$ cat src/rtl/spi_master_gen.sv
// spi_master_gen : single-frame SPI master, all four SPI modes, registered outputs.
//
// Parameters
//   DATA_W  : bits per frame (4..32), shifted MSB first
//   NUM_SS  : number of slave selects (1..8)
//   CLK_DIV : clk cycles per SCLK half-period (>= 2)
//
// Ports
//   clk, rst_n    : system clock (rising edge), asynchronous active-low reset
//   start_bit     : transfer request, taken only in IDLE with an in-range ss_sel
//   data_sent     : frame to transmit, latched on accept
//   MODE          : {CPOL, CPHA}, latched on accept
//   ss_sel        : slave index, latched on accept
//   miso          : serial data from the slave
//   sclk, mosi    : serial clock and data to the slave
//   ss_n          : active-low selects, one-hot-low while a frame is in flight
//   busy          : high from the cycle after accept until the return to IDLE
//   done          : one-cycle pulse when a frame completes
//   data_received : last completed received frame
//
// Build option
//   SPI_LOOPBACK_EN : when defined the receiver samples the internal mosi
//                     instead of miso, so data_received echoes the sent frame.
//
// Frame timeline (accept in cycle T):
//   LEAD  T+1 .. CLK_DIV cycles, sclk parked at CPOL, select asserted
//   XFER  2*DATA_W sclk edges, one every CLK_DIV cycles
//   TRAIL CLK_DIV cycles, sclk back at CPOL, select still asserted
//   DONE  one cycle at T+1+(2*DATA_W+2)*CLK_DIV, select released, done=1

module spi_master_gen #(
  parameter  int DATA_W  = 8,
  parameter  int NUM_SS  = 2,
  parameter  int CLK_DIV = 4,
  localparam int SS_W    = (NUM_SS > 1) ? $clog2(NUM_SS) : 1
) (
  input  logic              clk,
  input  logic              rst_n,
  input  logic              start_bit,
  input  logic [DATA_W-1:0] data_sent,
  input  logic [1:0]        MODE,
  input  logic [SS_W-1:0]   ss_sel,
  input  logic              miso,
  output logic              sclk,
  output logic              mosi,
  output logic [NUM_SS-1:0] ss_n,
  output logic              busy,
  output logic              done,
  output logic [DATA_W-1:0] data_received
);

  localparam int DIV_W  = $clog2(CLK_DIV);
  localparam int EDGE_W = $clog2(2 * DATA_W + 1);

  localparam logic [DIV_W-1:0]  DIV_LAST  = DIV_W'(CLK_DIV - 1);
  localparam logic [EDGE_W-1:0] EDGE_LAST = EDGE_W'(2 * DATA_W - 1);
  localparam logic [NUM_SS-1:0] SS_ONE    = NUM_SS'(1);

  typedef enum logic [2:0] {
    S_IDLE,
    S_LEAD,
    S_XFER,
    S_TRAIL,
    S_DONE
  } state_t;

  state_t state_q, state_d;

  logic [DIV_W-1:0]  div_cnt;
  logic [EDGE_W-1:0] edge_cnt;
  logic              cpol_q, cpha_q;
  logic [DATA_W-1:0] tx_sr, rx_sr;
  logic              sclk_r, mosi_r, busy_r, done_r;
  logic [NUM_SS-1:0] ss_n_r;
  logic [DATA_W-1:0] rx_data_r;

  logic sel_ok, accept, div_end, xfer_edge, lead_edge, last_edge;
  logic shift_en, sample_en, rx_in;

`ifdef SPI_LOOPBACK_EN
  // Loop the transmitter back into the receiver; the miso pin is ignored.
  logic unused_miso;
  assign unused_miso = miso;
  assign rx_in       = mosi_r;
`else
  assign rx_in       = miso;
`endif

  // Out-of-range selects are refused outright rather than aliased.
  assign sel_ok    = (32'(ss_sel) < 32'(NUM_SS));
  assign accept    = (state_q == S_IDLE) && start_bit && sel_ok;
  assign div_end   = (div_cnt == DIV_LAST);
  assign xfer_edge = (state_q == S_XFER) && div_end;

  // edge_cnt holds the number of edges already produced, so the edge being
  // generated now is edge_cnt+1: even count -> odd (leading) edge.
  assign lead_edge = ~edge_cnt[0];
  assign last_edge = (edge_cnt == EDGE_LAST);

  // CPHA=0: data launched on trailing edges (MSB already out at LEAD entry),
  //         captured on leading edges; no launch after the final edge.
  // CPHA=1: data launched on leading edges, captured on trailing edges.
  assign shift_en  = xfer_edge && (cpha_q ? lead_edge : (!lead_edge && !last_edge));
  assign sample_en = xfer_edge && (cpha_q ? !lead_edge : lead_edge);

  // ---------------------------------------------------------------- FSM
  always_ff @(posedge clk or negedge rst_n) begin
    if (!rst_n) state_q <= S_IDLE;
    else        state_q <= state_d;
  end

  always_comb begin
    state_d = state_q;
    case (state_q)
      S_IDLE:  if (accept) state_d = S_LEAD;
      S_LEAD:  if (div_end) state_d = S_XFER;
      S_XFER:  if (div_end && last_edge) state_d = S_TRAIL;
      S_TRAIL: if (div_end) state_d = S_DONE;
      S_DONE:  state_d = S_IDLE;
      default: state_d = S_IDLE;
    endcase
  end

  // ----------------------------------------------------------- counters
  // div_cnt paces every timed phase; it sits at zero outside them so each
  // phase starts with a full CLK_DIV-cycle interval.
  always_ff @(posedge clk or negedge rst_n) begin
    if (!rst_n) begin
      div_cnt  <= '0;
      edge_cnt <= '0;
    end else begin
      if (state_q == S_LEAD || state_q == S_XFER || state_q == S_TRAIL)
        div_cnt <= div_end ? '0 : div_cnt + 1'b1;
      else
        div_cnt <= '0;

      if (state_q != S_XFER)
        edge_cnt <= '0;
      else if (div_end)
        edge_cnt <= edge_cnt + 1'b1;
    end
  end

  // ----------------------------------------------------------- datapath
  always_ff @(posedge clk or negedge rst_n) begin
    if (!rst_n) begin
      cpol_q    <= 1'b0;
      cpha_q    <= 1'b0;
      tx_sr     <= '0;
      rx_sr     <= '0;
      sclk_r    <= 1'b0;
      mosi_r    <= 1'b0;
      ss_n_r    <= '1;
      busy_r    <= 1'b0;
      done_r    <= 1'b0;
      rx_data_r <= '0;
    end else begin
      done_r <= 1'b0;
      busy_r <= (state_d != S_IDLE);

      case (state_q)
        S_IDLE: begin
          // Idle sclk tracks the requested polarity so the line is already
          // parked correctly when a frame starts.
          sclk_r <= MODE[1];
          mosi_r <= 1'b0;
          ss_n_r <= '1;
          if (accept) begin
            cpol_q <= MODE[1];
            cpha_q <= MODE[0];
            ss_n_r <= ~(SS_ONE << ss_sel);
            rx_sr  <= '0;
            if (MODE[0]) begin
              mosi_r <= 1'b0;
              tx_sr  <= data_sent;
            end else begin
              mosi_r <= data_sent[DATA_W-1];
              tx_sr  <= {data_sent[DATA_W-2:0], 1'b0};
            end
          end
        end

        S_LEAD: begin
          sclk_r <= cpol_q;
        end

        S_XFER: begin
          if (xfer_edge) sclk_r <= ~sclk_r;
          if (shift_en) begin
            mosi_r <= tx_sr[DATA_W-1];
            tx_sr  <= {tx_sr[DATA_W-2:0], 1'b0};
          end
          if (sample_en) rx_sr <= {rx_sr[DATA_W-2:0], rx_in};
        end

        S_TRAIL: begin
          sclk_r <= cpol_q;
          if (div_end) begin
            // Entering DONE: release the slave and publish the frame.
            ss_n_r    <= '1;
            mosi_r    <= 1'b0;
            done_r    <= 1'b1;
            rx_data_r <= rx_sr;
          end
        end

        S_DONE: begin
          ss_n_r <= '1;
          mosi_r <= 1'b0;
        end

        default: begin
          ss_n_r <= '1;
          mosi_r <= 1'b0;
        end
      endcase
    end
  end

  assign sclk          = sclk_r;
  assign mosi          = mosi_r;
  assign ss_n          = ss_n_r;
  assign busy          = busy_r;
  assign done          = done_r;
  assign data_received = rx_data_r;

endmodule
$ cat config.mk
export PLATFORM = ihp-sg13g2
export DESIGN_NAME = spi_master_gen
export DESIGN_NICKNAME = d
export VERILOG_FILES = /design/src/rtl/spi_master_gen.sv
export SDC_FILE = /design/constraint.sdc
export NUM_CORES = 1
export LEC_CHECK = 0
export ABC_AREA = 0
export BUFFER_PORTS_ARGS = -buffer_cell sg13g2_buf_2
export CAP_MARGIN = 20
export CORE_UTILIZATION = 46
export CTS_BUF_LIST = sg13g2_buf_8
export DETAILED_ROUTE_END_ITERATION = 10
export HOLD_SLACK_MARGIN = 0.02
export PLACE_DENSITY = 0.72
export SLEW_MARGIN = 0
export SYNTH_ARGS = -nofsm -noshare
export SYNTH_HDL_FRONTEND = slang
export SYNTH_SLANG_ARGS = --single-unit
$ cat constraint.sdc
create_clock -name clk -period 1.1 [get_ports clk]
set_input_delay 0.165 -clock clk [delete_from_list [all_inputs] [get_ports clk]]
set_output_delay 0.165 -clock clk [all_outputs]
set_load 0.03 [all_outputs]
* Yosys cells after proc, flatten, opt, wreduce, memory -nomap -nowiden
Cells that the tools add are included.
** Word-level totals
- Flip-flop bits (word level) :: 42
- Input port bits :: 15
- Output and inout port bits :: 14
** Operators by class
- $add $sub $neg :: 2
- Eq/ne operators :: 11
- Shifts and indexed selects :: 1
- Mux-type cells :: 30
- Bitwise logic cells :: 5
- Reductions and logical operators :: 23
** Operators with widths (count)
- $mux 8 :: 5
- $pmux 8 s2 :: 2
- $mux 3 :: 4
- $pmux 3 s4 :: 1
- $mux 5 :: 2
- $mux 1 :: 9
- $reduce_and 3->1 :: 3
- $mux 2 :: 4
- $ne 2x2->1 const B :: 4
- $reduce_and 2->1 :: 4
- $eq 3x2->1 const B :: 2
- $logic_and 1x1->1 :: 6
- $pmux 2 s3 :: 1
- $reduce_bool 3->1 :: 2
- $add 5x1->5 const B :: 1
- $eq 5x4->1 const B :: 1
- $not 1->1 :: 4
- $pmux 1 s4 :: 1
- $reduce_bool 2->1 :: 2
- $reduce_or 2->1 :: 2
- $eq 3x1->1 const B :: 1
- $logic_not 3->1 :: 1
- $ne 3x2->1 const B :: 1
- $pmux 1 s3 :: 1
- other kinds (7) :: 8

* Depth between registers and ports, before layout
- Depth in word-level cells :: 7
- Mapped depth :: 5
- Mapped depth without buffers :: 4

* Worst setup path before layout
No wires, ideal clock.
- Path kind :: flip-flop to flip-flop
- From :: register done (netlist name)
- To :: register tx_sr[5]
- Library setup time :: 123 ps
- Data arrival time :: 960 ps
- Required time :: 977 ps
- Slack :: 17 ps
- Cell stages (with the launch flop) :: 6
- Buffers on the path :: 1
- Clock period less this slack :: 1083 ps
- Cell sequence :: dfrbpq_1 nor2_2 nand2_2 a22oi_1 buf_8 mux2_2
** RTL lines
- end signal, assigned :: RTL line 175 : tx_sr <= data_sent;
- end signal, assigned :: RTL line 178 : tx_sr <= {data_sent[DATA_W-2:0], 1'b0};
- end signal, assigned :: RTL line 191 : tx_sr <= {tx_sr[DATA_W-2:0], 1'b0};
- end, declared :: RTL line 72 : logic [DATA_W-1:0] tx_sr, rx_sr;

* Worst setup path in the final report
- From :: register state_q[0]
- To :: register rx_data_r[2] (netlist: data_received[2])
** On the way
- Longest elaborated chain between the ends :: 2
** Ends and longest elaborated chain
- start, declared :: RTL line 67 : state_t state_q, state_d;
- start signal, assigned :: RTL line 109 : else state_q <= state_d;
- $eq 3x2->1 :: RTL line 161 : case (state_q)
- $reduce_and 2->1 (no source line)
- end signal, assigned :: RTL line 203 : rx_data_r <= rx_sr;
- end, declared :: RTL line 75 : logic [DATA_W-1:0] rx_data_r;
Every way passes these cells.
A chain may end at the register's enable or synchronous reset.

==> results.ini <==
[cts]
h-tree-depth=3
cts_tree=built
hold_buffers=0
clk_pin_slew_worst_paths_ps=30
cts_made_buffers=9
cts.sinks=41
clock_path_buffers=2
clock_latency_ps=170
root_buffer=buf_8

[setup_path]
cp.arrival_ps=1090
crit-reg2reg-launch=state_q[0]$_DFF_PN0_
crit_end=data_received[2]$_DFFE_PN0P_
critPathKind=reg -> reg
cp_max_fo=8
startpoint=state_q[0]$_DFF_PN0_
cp-end-kind=flip-flop
reg2reg_to=data_received[2]$_DFFE_PN0P_
reg2reg_slack_ps=60
cp_data_required_time_ps=1150
reg2regPathDepth=5
cp-start-kind=flip-flop

[global_route]
globalRouteOverflowTotal=0
grt_antenna_before_repair=0
grt_first_pass_wirelength_mm=9.079
grt_pass1_vias=1463
grt_max_degree=9
grt.total_usage_pct=5.288

[route]
route.detailed.drc=0
drt-total-wl_mm=5.519
wl_per_cell_um=24.21
drt_iter0_drc=101
drt_pass1_iterations=4
ant_nets=0
vias_per_cell=5.965
vias=1360

[power]
ir_worst_vdd_v=0.009209
leakage_nw=220.5
total_power_mw=3.073
pwr_density_cell_nw_per_um2=729.7

[final_layout]
fill_cells=385
multi_input_area_sq_um=1428
syn_to_final_growth_pct=17.82
layout.nets=238
insertedDiodeCount=0
drive_above_1_share_pct=22.37
seqCellArea_sq_um=2010
fin_area_sq_um=4211

[place]
dpl_cell_area_sq_um=3925
io_buffers=28
place.gp.congestion=0.4817
dp_hpwl_mm=4.234

[logic_synthesis]
synth_area_leaders=dfrbpq_1 (56%), mux2_1 (18%), and2_1 (2.5%)
ys.flop_type=dfrbpq_1
synth_area_leader_cell=dfrbpq_1
post-synth-top-area-fraction_pct=56.19
netlist_area_sq_um=3574
ys_seq_area_share_pct=56.19
postSynthCellCount=167
synthMostInstantiatedCell=dfrbpq_1
ys_types=28
synth_nets=182
synth_seq_cells=41
ys_warn_count=1
avgSynthCellArea_sq_um=21.40
synthTopCellsByCount=dfrbpq_1 (41), mux2_1 (36), and2_1 (10), nand2_1 (10), nor2_1 (7)

[sta]
min_period_over_period_pct=94.29
max_slew_margin_pct=90.53
drv_fanout=0
period_minus_slack_ps=1037
hold_viol=0
worst_pin_slew_ps=237.4
rsz0062_at_grt=false
whs_ps=158.0
skew_ps=2.360
finalSetupTns_ps=0
slew_viol_final=0
setup_viol=0
maxClockFrequency_ghz=0.9641

[job]
drv_cap=0

[floorplan]
fp.dieH_um=123.2
coreArea_sq_um=7305
dieArea_sq_um=15170
n_tap_cell=0
rows=22
ios=29
start_util_pct=48.93
fp.dieW_um=123.2

[run_status]
status=complete, no violations

[hold_path]
hold_path.class=in -> reg

-- worst min path at each step --
| stage | cells after the start | startpoint | to | slack, ps |
|---|---|---|---|---|
| 2_1_floorplan | 1 | ss_sel | ss_n[0]$_DFFE_PN1P_ | 250 |
| 3_3_place_gp | 2 | ss_n[1]$_DFFE_PN1P_ | ss_n[1]$_DFFE_PN1P_ | 270 |
| 3_5_place_dp | 2 | ss_n[1]$_DFFE_PN1P_ | ss_n[1]$_DFFE_PN1P_ | 300 |
| 4_1_cts | 2 | ss_sel | ss_n[0]$_DFFE_PN1P_ | 150 |
| 5_1_grt | 2 | ss_sel | ss_n[0]$_DFFE_PN1P_ | 160 |
| 6_report | 2 | ss_sel | ss_n[0]$_DFFE_PN1P_ | 160 |
-- report_power, final --
group	internal (mW)	total, mW	switching, mW
clock	0.619	1.01	0.390
sequential	1.98	1.98	0.00584
combinational	0.0418	0.0804	0.0386
-- layout by cell type, fill, tap and decap left out, types with 5 or more instances in the layout --
cell type  count
dfrbpq_1      40
mux2_1        36
buf_2         31
buf_1         19
inv_1         13
buf_8         12
nand2_1       10
and2_1        10
nor2_1         7
nor2b_1        5
nand3_1        5
a21oi_1        5
o21ai_1        5
-- flip-flops by register name, indices dropped and copies added, names as in the netlist --
register,flops
rx_sr,8
cpol_q,1
tx_sr,8
ss_n,2
data_received,8
sclk,1
cpha_q,1
mosi,1
edge_cnt,5
div_cnt,2
state_q,2
done,1
busy,1
-- layer usage --
layer   vias to the layer above  global-route usage [%]  wire [um]
Metal1                      725                       -          -
Metal2                      617                   13.51       2951
Metal3                       18                   8.291       2481
Metal4                        0                       0         86
Metal5                        -                       0          0
-- area by class of cell --
type                    count  share of cell area, %
clock inverters             7                 0.9048
multi-input cells         112                  33.91
clock buffers               9                  5.041
flip-flops and latches     41                  47.74
repair buffers             53                  11.63
inverters                   6                 0.7755
-- stage by stage --
step | std cells | setup WS, ps | utilization, %
floorplan | 167 | 17.50 | -
global placement | 210 | 35.98 | 53.73
detailed placement | 210 | 38.21 | 53.73
CTS | 226 | 16.96 | 57.15
global route | 228 | 1.223 | 57.65
finish | 228 | 62.78 | 57.65
-- worst max-delay path, stage by stage (launching register included) --
cell and delay [ps]:
dfrbpq_1 190, buf_1 120, and4_1 160, nor2b_1 160, buf_8 130, mux2_1 160
-- repair_timing --
item | 4_1_cts | 5_1_grt
setup buffers | 0 | 2
endpoints found under the setup margin | 0 | 22
resized for setup | 0 | 5
-- kinds of logic (layout without fill, tap and decap cells) --
kind of cell / after synthesis / after routing / synth area share [%]
simple gates: 52 / 52 / 12.94
buf+inv: 14 / 75 / 3.959
flops: 41 / 41 / 56.19
compound gates: 14 / 14 / 3.957
mux: 40 / 40 / 20.51
xor+xnor: 6 / 6 / 2.437
Power figures use the tool's default switching activity.
